### config.mk
export PLATFORM = asap7
export DESIGN_NAME = stream_downsize_flat
export DESIGN_NICKNAME = d
export VERILOG_FILES = /design/src/rtl/stream_downsize_if.sv /design/src/rtl/stream_downsize.sv /design/src/flat_wrapper.sv
export SDC_FILE = /design/constraint.sdc
export NUM_CORES = 1
export LEC_CHECK = 0
export BUFFER_PORTS_ARGS = -buffer_cell BUFx2_ASAP7_75t_R
export CAP_MARGIN = 40
export CORE_AREA = 1 1 5.1 5.3
export CORNER = WC
export CTS_BUF_LIST = BUFx4_ASAP7_75t_R
export CTS_CLUSTER_SIZE = 40
export DETAILED_ROUTE_END_ITERATION = 10
export DIE_AREA = 0 0 6.1 6.3
export PLACE_DENSITY = 0.52
export SLEW_MARGIN = 20
export SYNTH_ARGS = -nofsm -noshare
export SYNTH_HDL_FRONTEND = slang
export SYNTH_SLANG_ARGS = --single-unit
### constraint.sdc
# times in ps, capacitances in fF
create_clock -name clk -period 688 [get_ports clk]
set_clock_uncertainty 10 [all_clocks]
set_input_delay 68.8 -clock clk [delete_from_list [all_inputs] [get_ports clk]]
set_output_delay 68.8 -clock clk [all_outputs]
set_load 0.5 [all_outputs]
### src/rtl/stream_downsize_if.sv
// Handshake bundle for stream_downsize: wide input beat and narrow output beat.
interface stream_downsize_if #(
    parameter int T_DATA_WIDTH = 1,
    parameter int T_DATA_RATIO = 2
);
    logic [T_DATA_WIDTH-1:0] s_data_i [T_DATA_RATIO];
    logic [T_DATA_RATIO-1:0] s_keep_i;
    logic                    s_last_i;
    logic                    s_valid_i;
    logic                    s_ready_o;
    logic [T_DATA_WIDTH-1:0] m_data_o;
    logic                    m_last_o;
    logic                    m_valid_o;
    logic                    m_ready_i;

    modport slave (
        input  s_data_i, s_keep_i, s_last_i, s_valid_i, m_ready_i,
        output s_ready_o, m_data_o, m_last_o, m_valid_o
    );

    modport master (
        output s_data_i, s_keep_i, s_last_i, s_valid_i, m_ready_i,
        input  s_ready_o, m_data_o, m_last_o, m_valid_o
    );
endinterface

### src/rtl/stream_downsize.sv
// Wide-to-narrow stream converter, lowest kept lane first.
// Lane skipping via s_keep_i only when STREAM_DOWNSIZE_KEEP_EN is defined.
module stream_downsize #(
    parameter int T_DATA_WIDTH = 1,
    parameter int T_DATA_RATIO = 2
) (
    input logic              clk,
    input logic              rst,
    stream_downsize_if.slave bus
);
    localparam int IW = $clog2(T_DATA_RATIO);
    localparam logic [T_DATA_RATIO-1:0] LSB =
        {{(T_DATA_RATIO-1){1'b0}}, 1'b1};

    typedef enum logic {IDLE, SEND} state_t;

    state_t                  state;
    state_t                  state_nxt;
    logic [T_DATA_WIDTH-1:0] buf_data [T_DATA_RATIO];
    logic [T_DATA_RATIO-1:0] buf_rem;
    logic [T_DATA_RATIO-1:0] rem_nxt;
    logic [T_DATA_RATIO-1:0] load_rem;
    logic                    buf_last;
    logic [IW-1:0]           k;
    logic                    one_left;
    logic                    accept;
    logic                    pop;

`ifdef STREAM_DOWNSIZE_KEEP_EN
    assign load_rem = bus.s_keep_i;
`else
    logic unused_keep;
    assign unused_keep = ^bus.s_keep_i;
    assign load_rem    = '1;
`endif

    always_comb begin
        k = '0;
        for (int i = T_DATA_RATIO - 1; i >= 0; i--) begin
            if (buf_rem[i]) k = IW'(i);
        end
    end

    assign one_left = (buf_rem != '0) &&
                      ((buf_rem & (buf_rem - LSB)) == '0);

    always_comb begin
        bus.m_valid_o = (state == SEND);
        bus.m_data_o  = buf_data[k];
        bus.m_last_o  = one_left && buf_last;
        pop           = bus.m_valid_o && bus.m_ready_i;
        // popping the final lane frees the buffer in the same cycle
        bus.s_ready_o = !rst && ((state == IDLE) || (pop && one_left));
        accept        = bus.s_valid_i && bus.s_ready_o;
        rem_nxt       = buf_rem;
        if (pop) rem_nxt = buf_rem & ~(LSB << k);
        if (accept) rem_nxt = load_rem;
        state_nxt = (rem_nxt != '0) ? SEND : IDLE;
    end

    always_ff @(posedge clk or posedge rst) begin
        if (rst) begin
            state    <= IDLE;
            buf_rem  <= '0;
            buf_last <= 1'b0;
            for (int i = 0; i < T_DATA_RATIO; i++) begin
                buf_data[i] <= '0;
            end
        end else begin
            state   <= state_nxt;
            buf_rem <= rem_nxt;
            if (accept) begin
                buf_last <= bus.s_last_i;
                for (int i = 0; i < T_DATA_RATIO; i++) begin
                    buf_data[i] <= bus.s_data_i[i];
                end
            end
        end
    end
endmodule
### src/flat_wrapper.sv
// flat-port wrapper written by rule: the top's interface ports become plain ports
module stream_downsize_flat 
#(
    parameter int T_DATA_WIDTH = 1,
    parameter int T_DATA_RATIO = 2
)
  (clk, rst, bus_s_data_i, bus_s_keep_i, bus_s_last_i, bus_s_valid_i, bus_m_ready_i, bus_s_ready_o, bus_m_data_o, bus_m_last_o, bus_m_valid_o);
  stream_downsize_if #(.T_DATA_WIDTH(T_DATA_WIDTH), .T_DATA_RATIO(T_DATA_RATIO)) bus_i ();
  input logic clk;
  input logic rst;
  input wire logic [$bits(bus_i.s_data_i)-1:0] bus_s_data_i;
  input wire logic [$bits(bus_i.s_keep_i)-1:0] bus_s_keep_i;
  input wire logic [$bits(bus_i.s_last_i)-1:0] bus_s_last_i;
  input wire logic [$bits(bus_i.s_valid_i)-1:0] bus_s_valid_i;
  input wire logic [$bits(bus_i.m_ready_i)-1:0] bus_m_ready_i;
  output wire logic [$bits(bus_i.s_ready_o)-1:0] bus_s_ready_o;
  output wire logic [$bits(bus_i.m_data_o)-1:0] bus_m_data_o;
  output wire logic [$bits(bus_i.m_last_o)-1:0] bus_m_last_o;
  output wire logic [$bits(bus_i.m_valid_o)-1:0] bus_m_valid_o;
  assign bus_i.s_data_i = {>>{bus_s_data_i}};
  assign bus_i.s_keep_i = bus_s_keep_i;
  assign bus_i.s_last_i = bus_s_last_i;
  assign bus_i.s_valid_i = bus_s_valid_i;
  assign bus_i.m_ready_i = bus_m_ready_i;
  assign bus_s_ready_o = bus_i.s_ready_o;
  assign bus_m_data_o = bus_i.m_data_o;
  assign bus_m_last_o = bus_i.m_last_o;
  assign bus_m_valid_o = bus_i.m_valid_o;
  stream_downsize #(.T_DATA_WIDTH(T_DATA_WIDTH), .T_DATA_RATIO(T_DATA_RATIO)) u_core (.clk(clk), .rst(rst), .bus(bus_i));
endmodule
==> results by group, run 1 <==
Setup path
  – Slowest stage cell on the critical path: DFFASRHQNx1_ASAP7_75t_R
  – Worst endpoint required time: a little over 600 ps
  – Top cell family by delay on the critical path: flip-flops
  – Cell Chain, Critical Path: XOR2x1 -> AO21x1 -> AND2x2 -> BUFx2
  – Crit path capture type: output port
  – Buffers & Inverters on Critical Path: 1
  – Maximum cell stage delay along the critical path: 128 ps
  – Worst setup path category: reg2out
  – Startpoint type of the worst setup path: flop
  – Signal arrival time at the worst endpoint: 374 ps
  – Critical path peak fanout: 6

Placement
  – Half-perimeter wire length of the detailed placement result: 77.6 um
  – Port buffer count: 10
  – Routability congestion estimate from global placement: between 0.4 and 0.5

Synth
  – Proportion of netlist area held by the largest area contributor: approximately 44%
  – Synthesized netlist cell count: 34
  – Yosys reg bits: 6
  – Mean Syn Cell Area: around 0.15 um2
  – Biggest area consumer among synthesized cells: DFFASRHQNx1_ASAP7_75t_R
  – Post-synthesis instance area: roughly 5.1 um2
  – Sequential-to-total area share from yosys stat: roughly 44%
  – Synth warn: 1
  – Main area contributors after synthesis: DFFASRHQNx1_ASAP7_75t_R (44%), AOI22x1_ASAP7_75t_R (8.5%), NAND2x2_ASAP7_75t_R (5.7%), AND2x2_ASAP7_75t_R (5.1%), NOR2x1_ASAP7_75t_R (5.1%)
  – Unique cell type count in the Yosys netlist: 17

Power
  – Power per Cell Area: slightly above 7000 nW/um2
  – Power, Total: roughly 0.00005 W
  – Maximum vdd ir drop: between 0.0015 and 0.002 V
  – LEAKAGE: between 50 and 60 nW

Final layout
  – # nets final: 62
  – Signed area change from the synthesized netlist to the final layout: 38.7%
  – Multi-input gate area in the final layout: roughly 2.4 um2
  – Layout cell share with drive strength beyond 1: 41.2%
  – Filler cells: 87
  – Final antenna diode count: 0
  – Sequential Area: 2.27 um2

Route
  – Number of remaining DRC errors: 0
  – Post-DRT Antenna Nets: 0
  – Detail Route M3 WL: roughly 42 um
  – Detailed router's first-iteration violation count: 2
  – Total number of vias: about 330
  – Routed via count divided by cell count: between 4 and 5
  – M2 wire length: 29 um
  – M4 WL: around 9 um
  – Count of TritonRoute iterations in the first routing pass: 4
  – Average wire length per cell after detail routing: roughly 1.1 um
  – Post-Route WL: about 86 um

Timing
  – Top achievable clock speed: roughly 2200 MHz
  – Actual transition at the worst max-transition pin: around 130 ps
  – Unrepaired setup endpoints after global routing: false
  – Max-slew violation count: 0
  – Final Hold Viols: 0
  – Summed negative setup slack over all endpoints: 0 ps
  – Max-Slew Margin vs Limit: a little under 60%
  – Count of final setup violators: 0
  – Fin crit period: roughly 450 ps
  – Share of the cycle needed by the critical path after routing: 65.7%

Flow run
  – MaxCap Viol Count: 0

Clock tree
  – Number of CTS-inserted buffers: 3
  – Cells resized by post-CTS repair: 0
  – Buffer count from post-CTS setup fixing: 0
  – Post-cts hold buffer count: 0
  – CTS tree: done
  – Number of H-tree levels: 1
  – Clock tree root driver cell: BUFx4_ASAP7_75t_R
  – TritonCTS Sinks: 6
  – Clock insertion delay at the later pin of the skew report: between 60 and 70 ps
  – Number of buffers between clock root and the deepest sink: 2
  – Clock transition at the registers of the reported paths: 17 ps

Die
  – Core area: 16.4 um2
  – Die extent in x: between 6 and 7 um
  – Ports: 13
  – Die height: 6.30 um
  – Die Area: 38.4 um2
  – Standard-cell row count: 15
  – Initial core utilization: around 31%

Global route
  – Total track usage: approximately 3.2%
  – Number of global-route vias before repair: ~360
  – Grt ovf: 0
  – Wire length of the first global-routing pass: roughly 150 um
  – Pin count of the biggest net entering global routing: 9

Outcome
  – Outcome: finished, final reports clean

Min path
  – Kind of path behind the tightest hold check: in2async
[report_power, final]
part / switching, W / internal (W)
sequential: 0.00000520 / 0.0000144
clock: 0.00000271 / 0.00000608
combinational: 0.0000103 / 0.0000119
[synthesized netlist by cell type]
cell type                n
DFFASRHQNx1_ASAP7_75t_R  6
TIEHIx1_ASAP7_75t_R      1
NAND2x1_ASAP7_75t_R      2
AND3x1_ASAP7_75t_R       2
NAND2x2_ASAP7_75t_R      2
INVx2_ASAP7_75t_R        1
OAI21x1_ASAP7_75t_R      2
AOI22x1_ASAP7_75t_R      3
AO21x1_ASAP7_75t_R       2
AOI21x1_ASAP7_75t_R      1
XOR2x1_ASAP7_75t_R       1
INVx3_ASAP7_75t_R        1
AND2x2_ASAP7_75t_R       3
BUFx6f_ASAP7_75t_R       1
INVx1_ASAP7_75t_R        2
MAJx2_ASAP7_75t_R        1
NOR2x1_ASAP7_75t_R       3
[metrics by stage]
step | setup WS, ps | cell area [um2] | instances | hold slack (ps) | utilization, %
final | 236 | 7.10 | 81 | 7.43 | 43.3
after detailed placement | 304 | 6.79 | 78 | 74.6 | 41.4
after global placement | 305 | 6.79 | 78 | 73.1 | 41.4
after floorplan | 346 | 5.34 | 39 | 43.8 | -
after global routing | 223 | 7.10 | 81 | 7.94 | 43.3
after CTS | 233 | 7.10 | 81 | 7.83 | 43.3
[area by class of cell]
cell class	instances	area share, %
clock buffer	3	4.31
inverter	4	3.08
multi-input combinational	22	34.3
sequential	6	32.0
tap	30	12.3
tie	6	3.70
timing repair buffer	10	10.3
[worst paths after layout]
| check | slack (ps) | start | cells past startpoint | end |
|---|---|---|---|---|
| max | 236 | u_core.buf_rem[0] | 4 | bus_s_ready_o |
| min | 7 | rst | 2 | u_core.buf_data[0] |
| max reg2reg | 335 | u_core.buf_rem[0] | 4 | u_core.buf_data[1] |
| min reg2reg | 75 | u_core.buf_last | 1 | u_core.buf_last |
| max in group asynchronous | 644 | rst | 2 | u_core.buf_last |
| min in group clk | 31 | bus_s_last_i | 3 | u_core.buf_last |
[logic make-up (layout without fill, tap and decap cells)]
kind of cell	count (synthesis)	after routing	synth area share, %
buf+inv	5	17	7.12
flops	6	6	44.4
xor+xnor	1	1	3.42
fa+ha+maj	1	1	2.56
other cells	1	6	0.855
compound gates	8	8	18.8
simple gates	12	12	22.8
[per-layer routing]
| layer | share of wire [%] | up-vias | track usage [%] |
|---|---|---|---|
| M6 | 0 | 0 | 0 |
| M2 | 34 | 173 | 5.06 |
| M1 | - | 136 | - |
| M4 | 10 | 5 | 3.10 |
| M5 | 4.7 | 0 | 0.979 |
| M7 | 0 | - | 0 |
| M3 | 49 | 15 | 6.43 |
[cell usage in the layout (no fill, tap or decap), drive strengths merged, types with 2 or more instances in the layout]
cell and instances:
DFFASRHQN 6, AO21 2, TIEHI 6, AND2 3, NOR2 3, AND3 2
AOI22 3, INV 4, BUF 13, NAND2 4, OAI21 2
[state kept, by name, indices dropped and copies added (netlist names)]
register	count
u_core.buf_last	1
u_core.buf_data	2
u_core.buf_rem	2
u_core.bus.m_valid_o	1
No activity file was read; power rests on OpenSTA's default activity.
==> run 2, diff against run 1 <==
--- a/config.mk
+++ b/config.mk
@@ -13,7 +13,7 @@
 export CTS_CLUSTER_SIZE = 40
 export DETAILED_ROUTE_END_ITERATION = 10
 export DIE_AREA = 0 0 6.1 6.3
-export PLACE_DENSITY = 0.52
+export PLACE_DENSITY = 0.53
 export SLEW_MARGIN = 20
 export SYNTH_ARGS = -nofsm -noshare
 export SYNTH_HDL_FRONTEND = slang
==> constraint.sdc (replaced) <==
# times in ps, capacitances in fF
create_clock -name clk -period 410 [get_ports clk]
set_clock_uncertainty 10 [all_clocks]
set_input_delay 41 -clock clk [delete_from_list [all_inputs] [get_ports clk]]
set_output_delay 41 -clock clk [all_outputs]
set_load 0.5 [all_outputs]
==> results by group, run 2 (synthesis gave the netlist of run 1 again) <==
Final layout
  – Multi-input gate area in the final layout: 2.43 um2 (unchanged)
  – # nets final: 65 (+4.8%)
  – Layout Cell Area excl Fill: 7.32 um2 (+3.1%)
  – Final antenna diode count: 0 (unchanged)
  – Final core occ: 44.6% (+1.3 points)
  – Filler cells: 101 (+16%)
  – Most frequent cells in the layout: BUFx2_ASAP7_75t_R (13), DFFASRHQNx1_ASAP7_75t_R (6), TIEHIx1_ASAP7_75t_R (6)
  – Most common library cell in the layout ignoring fill and taps: BUFx2_ASAP7_75t_R
  – Top flop regs: u_core.buf_data (2), u_core.buf_rem (2)
  – Number of standard cells in the final layout excluding fillers: 84 (+3.7%)
  – Sequential Area: 2.27 um2 (unchanged)
  – Layout cell share with drive strength beyond 1: 44.4% (+3.3 points)
  – Signed area change from the synthesized netlist to the final layout: 43.0%

Route
  – Detailed router's first-iteration violation count: 2 (unchanged)
  – Post-DRT Antenna Nets: 0 (unchanged)
  – Post-Route WL: 90 um (+4.7%)
  – Count of TritonRoute iterations in the first routing pass: 2 (-2)
  – Routed via count divided by cell count: 4.17 (+2.6%)
  – Average wire length per cell after detail routing: 1.07 um (+0.91%)
  – Number of remaining DRC errors: 0 (unchanged)
  – Total number of vias: 350 (+6.4%)

Power
  – Power per Cell Area: 12000 nW/um2 (+68%)
  – Sequential share of power: 34.0% (-4.7 points)
  – NetSw: 0.0000313 W (+72%)
  – Int Pwr: 0.0000563 W (+73%)
  – LEAKAGE: 60.1 nW (+4.9%)
  – Combinational cell fraction of total power: 48.7% (+4.7 points)
  – Part of the total power dissipated in the clock network: 17.3% (about the same)
  – Maximum vdd ir drop: 0.00238 V (+54%)
  – Net Sw Frac: 35.8% (-0.22 points)

Clock tree
  – Clock insertion delay at the later pin of the skew report: 64 ps (about the same)
  – Clock tree root driver cell: BUFx4_ASAP7_75t_R
  – Clock transition at the registers of the reported paths: 18 ps (about the same)
  – Number of buffers between clock root and the deepest sink: 2 (unchanged)
  – TritonCTS Sinks: 6 (unchanged)
  – CTS tree: done
  – Number of CTS-inserted buffers: 3 (unchanged)
  – Cells resized by post-CTS repair: 0 (unchanged)
  – Number of H-tree levels: 1 (unchanged)

Placement
  – Total placed cells including tap cells: 79 (+1.3%)
  – Half-perimeter wire length of the detailed placement result: 73.1 um (-5.8%)
  – Routability congestion estimate from global placement: 0.461 (+0.24%)
  – Post-detailed-placement cell area: 6.87 um2 (+1.1%)
  – Port buffer count: 10 (unchanged)

Global route
  – Global routing M3 resource utilization: 4.64% (-1.8 points)
  – Wire length of the first global-routing pass: 149 um (+2.1%)
  – M2 demand-to-capacity share in global routing: 7.12% (+2.1 points)
  – Pin count of the biggest net entering global routing: 9 (unchanged)
  – Total track usage: 3.29% (+0.13 points)
  – Grt ovf: 0 (unchanged)
  – Global routing's busiest layer: M2
  – Number of global-route vias before repair: 365 (+0.27%)
  – Grt M4 use: 2.29% (-0.80 points)

Setup path
  – Crit path capture type: output port
  – Worst setup path category: reg2out
  – Critical R2R Launch: u_core.buf_rem[1]
  – Worst reg2reg path endpoint: u_core.buf_last
  – Signal arrival time at the worst endpoint: 341 ps (-32 ps)
  – Worst endpoint required time: 359 ps (-250 ps)
  – Critical path peak fanout: 4 (-2)
  – Length in cells of the worst reg-to-reg path: 4 (unchanged)
  – Startpoint type of the worst setup path: flop
  – R2r setup slk: 94 ps (-241 ps)

Timing
  – Summed negative setup slack over all endpoints: 0 ps (unchanged)
  – Fin crit period: roughly 390 ps
  – Share of the cycle needed by the critical path after routing: between 90% and 100%
  – Top achievable clock speed: ~2500 MHz
  – Final Hold Viols: 0 (unchanged)
  – Count of final setup violators: 0 (unchanged)
  – Max-slew violation count: 0 (unchanged)
  – Worst hold-check slack: 2.54 ps (-4.89 ps)
  – Unrepaired setup endpoints after global routing: false
  – Max-Slew Margin vs Limit: 58.4% (-0.69 points)
  – Actual transition at the worst max-transition pin: 133 ps (+2.20 ps)

Min path
  – Critical hold path startpoint: bus_s_data_i[1]
  – Kind of path behind the tightest hold check: in2reg
  – WHS Path Cells: 3
  – Hold-critical path endpoint: u_core.buf_data[1]

Die
  – Die extent in x: 6.10 um (unchanged)
  – Ports: 13 (unchanged)
  – Die height: 6.30 um (unchanged)
  – Standard-cell row count: 15 (unchanged)
  – Core area: 16.4 um2 (unchanged)
  – Initial core utilization: 31.2% (unchanged)
  – Die Area: 38.4 um2 (unchanged)

Flow run
  – MaxCap Viol Count: 0 (unchanged)

Outcome
  – Outcome: finished, final reports clean
==> run 2: per-stage QoR <==
step | total power, W | setup WS (ps)
after floorplan | 0.0000615 | 88.3
after global placement | 0.0000720 | 58.2
after detailed placement | 0.0000721 | 57.8
after CTS | 0.0000886 | 14.2
after global routing | 0.0000914 | 6.93
final | 0.0000877 | 17.6
==> run 2: critical path, stage by stage, from the launching register on <==
cell,delay [ps]
DFFASRHQNx1_ASAP7_75t_R,101
XOR2x1_ASAP7_75t_R,53
AO21x1_ASAP7_75t_R,54
AND2x2_ASAP7_75t_R,40
BUFx2_ASAP7_75t_R,27
==> run 2: worst max-delay path by stage <==
stage                     slack (ps)         startpoint                 end  cells past startpoint
final                             18  u_core.buf_rem[1]       bus_s_ready_o                      4
after global routing               7  u_core.buf_rem[1]       bus_s_ready_o                      4
after CTS                         14  u_core.buf_rem[1]       bus_s_ready_o                      4
after detailed placement          58  u_core.buf_rem[1]       bus_s_ready_o                      4
after global placement            58  u_core.buf_rem[1]       bus_s_ready_o                      4
after floorplan                   88  u_core.buf_rem[0]  u_core.buf_data[1]                      5
==> run 2: repair_timing <==
action | 4_1_cts | 5_1_grt
hold buffers | 1 | 0
hold endpoints to repair | 6 | 0
setup buffers | 1 | 0
endpoints found under the setup margin | 1 | 0
==> run 2: area by class of cell <==
type                            count  area share [%]
Inverter                            4            2.99
Sequential cell                     6            31.1
Tap cell                           30            12.0
Tie cell                            6            3.59
Clock buffer                        3            4.18
Timing Repair Buffer               13            12.9
Multi-Input combinational cell     22            33.3
==> run 2: routing by layer <==
metal	routed length, um	part of all wire, %
M7	0	0
M6	0	0
M5	6	6.7
M4	7	7.8
M3	35	39
M2	39	43
==> run 2: power by group through the flow <==
stage               sequential (W)  clock (W)  combinational (W)
floorplan                0.0000319          0          0.0000295
global placement         0.0000313          0          0.0000408
detailed placement       0.0000316          0          0.0000405
CTS                      0.0000301  0.0000152          0.0000433
global route             0.0000304  0.0000156          0.0000454
finish                   0.0000298  0.0000152          0.0000427
==> run 3, diff against run 2 <==
--- a/config.mk
+++ b/config.mk
@@ -13,6 +13,7 @@
 export CTS_CLUSTER_SIZE = 40
 export DETAILED_ROUTE_END_ITERATION = 10
 export DIE_AREA = 0 0 6.1 6.3
+export MAX_ROUTING_LAYER = M5
 export PLACE_DENSITY = 0.53
 export SLEW_MARGIN = 20
 export SYNTH_ARGS = -nofsm -noshare
==> results by group, run 3 (synthesis gave the netlist of run 1 again) <==
Setup path
  – Length in cells of the worst reg-to-reg path: 4 (unchanged)
  – Critical path peak fanout: 4 (unchanged)
  – Startpoint type of the worst setup path: flop
  – R2r setup slk: 97 ps (+3 ps)
  – Worst setup path category: reg2out
  – Crit path capture type: output port
  – Critical R2R Launch: u_core.buf_rem[1]
  – Signal arrival time at the worst endpoint: 341 ps (about the same)
  – Worst reg2reg path endpoint: u_core.buf_last
  – Worst endpoint required time: 359 ps (about the same)

Route
  – Routed via count divided by cell count: 4.48 (+7.4%)
  – Number of remaining DRC errors: 0 (unchanged)
  – M2 wire length: 38 um (-2.6%)
  – Total number of vias: 376 (+7.4%)
  – Post-DRT Antenna Nets: 0 (unchanged)
  – M4 WL: 6 um (-14%)
  – Detail Route M3 WL: 32 um (-8.6%)
  – Count of TritonRoute iterations in the first routing pass: 2 (unchanged)
  – Average wire length per cell after detail routing: 1.01 um (-5.6%)
  – Post-Route WL: 85 um (-5.6%)
  – Detailed router's first-iteration violation count: 1 (-1)

Placement
  – Post-detailed-placement cell area: 6.87 um2 (unchanged)
  – Port buffer count: 10 (unchanged)
  – Routability congestion estimate from global placement: 0.507 (+9.9%)
  – Half-perimeter wire length of the detailed placement result: 69.4 um (-5.1%)

Clock tree
  – TritonCTS Sinks: 6 (unchanged)
  – Number of buffers between clock root and the deepest sink: 2 (unchanged)
  – CTS tree: done
  – Clock insertion delay at the later pin of the skew report: 64 ps (about the same)
  – Clock tree root driver cell: BUFx4_ASAP7_75t_R
  – Clock transition at the registers of the reported paths: 17 ps (about the same)
  – Number of CTS-inserted buffers: 3 (unchanged)
  – Number of H-tree levels: 1 (unchanged)
  – Cells resized by post-CTS repair: 0 (unchanged)

Die
  – Core area: 16.4 um2 (unchanged)
  – Ports: 13 (unchanged)
  – Standard-cell row count: 15 (unchanged)
  – Die height: 6.30 um (unchanged)
  – Die extent in x: 6.10 um (unchanged)
  – Die Area: 38.4 um2 (unchanged)
  – Initial core utilization: 31.2% (unchanged)

Outcome
  – Outcome: finished, final reports clean

Min path
  – WHS Path Cells: 3 (unchanged)
  – Hold-critical path endpoint: u_core.buf_data[1]
  – Kind of path behind the tightest hold check: in2reg
  – Critical hold path startpoint: bus_s_data_i[1]

Final layout
  – Layout Cell Area excl Fill: 7.32 um2 (unchanged)
  – Sequential Area: 2.27 um2 (unchanged)
  – # nets final: 65 (unchanged)
  – Final core occ: 44.6% (unchanged)
  – Final antenna diode count: 0 (unchanged)
  – Multi-input gate area in the final layout: 2.43 um2 (unchanged)
  – Filler cells: 93 (-7.9%)
  – Layout cell share with drive strength beyond 1: 44.4% (unchanged)
  – Most common library cell in the layout ignoring fill and taps: BUFx2_ASAP7_75t_R
  – Signed area change from the synthesized netlist to the final layout: 43.0% (unchanged)
  – Most frequent cells in the layout: BUFx2_ASAP7_75t_R (13), DFFASRHQNx1_ASAP7_75t_R (6), TIEHIx1_ASAP7_75t_R (6)
  – Top flop regs: u_core.buf_data (2), u_core.buf_rem (2)

Power
  – LEAKAGE: 60.1 nW (unchanged)
  – Maximum vdd ir drop: 0.00235 V (-1.2%)
  – Power, Total: 0.0000875 W (-0.16%)
  – Power per Cell Area: 12000 nW/um2 (-0.16%)

Timing
  – Count of final setup violators: 0 (unchanged)
  – Worst hold-check slack: 2.77 ps (+0.238 ps)
  – Summed negative setup slack over all endpoints: 0 ps (unchanged)
  – Top achievable clock speed: 2550 MHz (about the same)
  – Max-slew violation count: 0 (unchanged)
  – Unrepaired setup endpoints after global routing: false
  – Actual transition at the worst max-transition pin: 130 ps (-3.00 ps)
  – Share of the cycle needed by the critical path after routing: 95.7% (about the same)
  – Final Hold Viols: 0 (unchanged)
  – Fin crit period: 392 ps (+0.109 ps)
  – Max-Slew Margin vs Limit: 59.3% (+0.94 points)

Global route
  – Grt ovf: 0 (unchanged)
  – Number of global-route vias before repair: 383 (+4.9%)
  – Wire length of the first global-routing pass: 152 um (+2.0%)
  – Total track usage: 4.34% (+1.0 points)
  – Pin count of the biggest net entering global routing: 9 (unchanged)

Flow run
  – MaxCap Viol Count: 0 (unchanged)
==> run 3: cell counts in the layout (fill, tap and decap cells not counted) <==
Identical to the previous run, type by type.
==> run 3: report_power, final <==
group	internal, W	switching (W)
clock network	0.0000102	0.00000472
logic	0.0000219	0.0000209
registers	0.0000242	0.00000558
==> run 3: layer usage <==
metal	up-vias	track usage, %	share of wire [%]
M1	142	-	-
M2	204	7.86	45
M3	22	4.64	38
M4	8	1.38	7.1
M5	0	3.05	9.4
M6	0	-	0
M7	-	-	0
==> run 3: through the flow <==
stage                     setup WS (ps)  cells
after global placement             56.6     79
after CTS                          15.4     84
after detailed placement           59.0     79
after global routing               6.42     84
final                              17.5     84
after floorplan                    88.3     39
==> run 3: worst max-delay path by stage <==
| stage | endpoint | from | cells after the start | slack (ps) |
|---|---|---|---|---|
| floorplan | u_core.buf_data[1] | u_core.buf_rem[0] | 5 | 88 |
| global placement | bus_s_ready_o | u_core.buf_rem[1] | 4 | 57 |
| detailed placement | bus_s_ready_o | u_core.buf_rem[1] | 4 | 59 |
| CTS | bus_s_ready_o | u_core.buf_rem[1] | 4 | 15 |
| global route | bus_s_ready_o | u_core.buf_rem[1] | 4 | 6 |
| finish | bus_s_ready_o | u_core.buf_rem[1] | 4 | 18 |
==> run 3: area by class of cell <==
| class | count | share of cell area, % |
|---|---|---|
| tie cells | 6 | 3.59 |
| repair buffers | 13 | 12.9 |
| inverters | 4 | 2.99 |
| clock buffers | 3 | 4.18 |
| well taps | 30 | 12.0 |
| flip-flops and latches | 6 | 31.1 |
| multi-input cells | 22 | 33.3 |
==> run 3: critical path, cell delays in order (launching register included) <==
cell,delay [ps]
DFFASRHQNx1_ASAP7_75t_R,101
XOR2x1_ASAP7_75t_R,53
AO21x1_ASAP7_75t_R,55
AND2x2_ASAP7_75t_R,40
BUFx2_ASAP7_75t_R,28
==> run 3: what timing repair did <==
action                     4_1_cts  5_1_grt
hold buffers                     1        0
hold endpoints to repair         6        0
setup endpoints to repair        1        0
setup buffers                    1        0
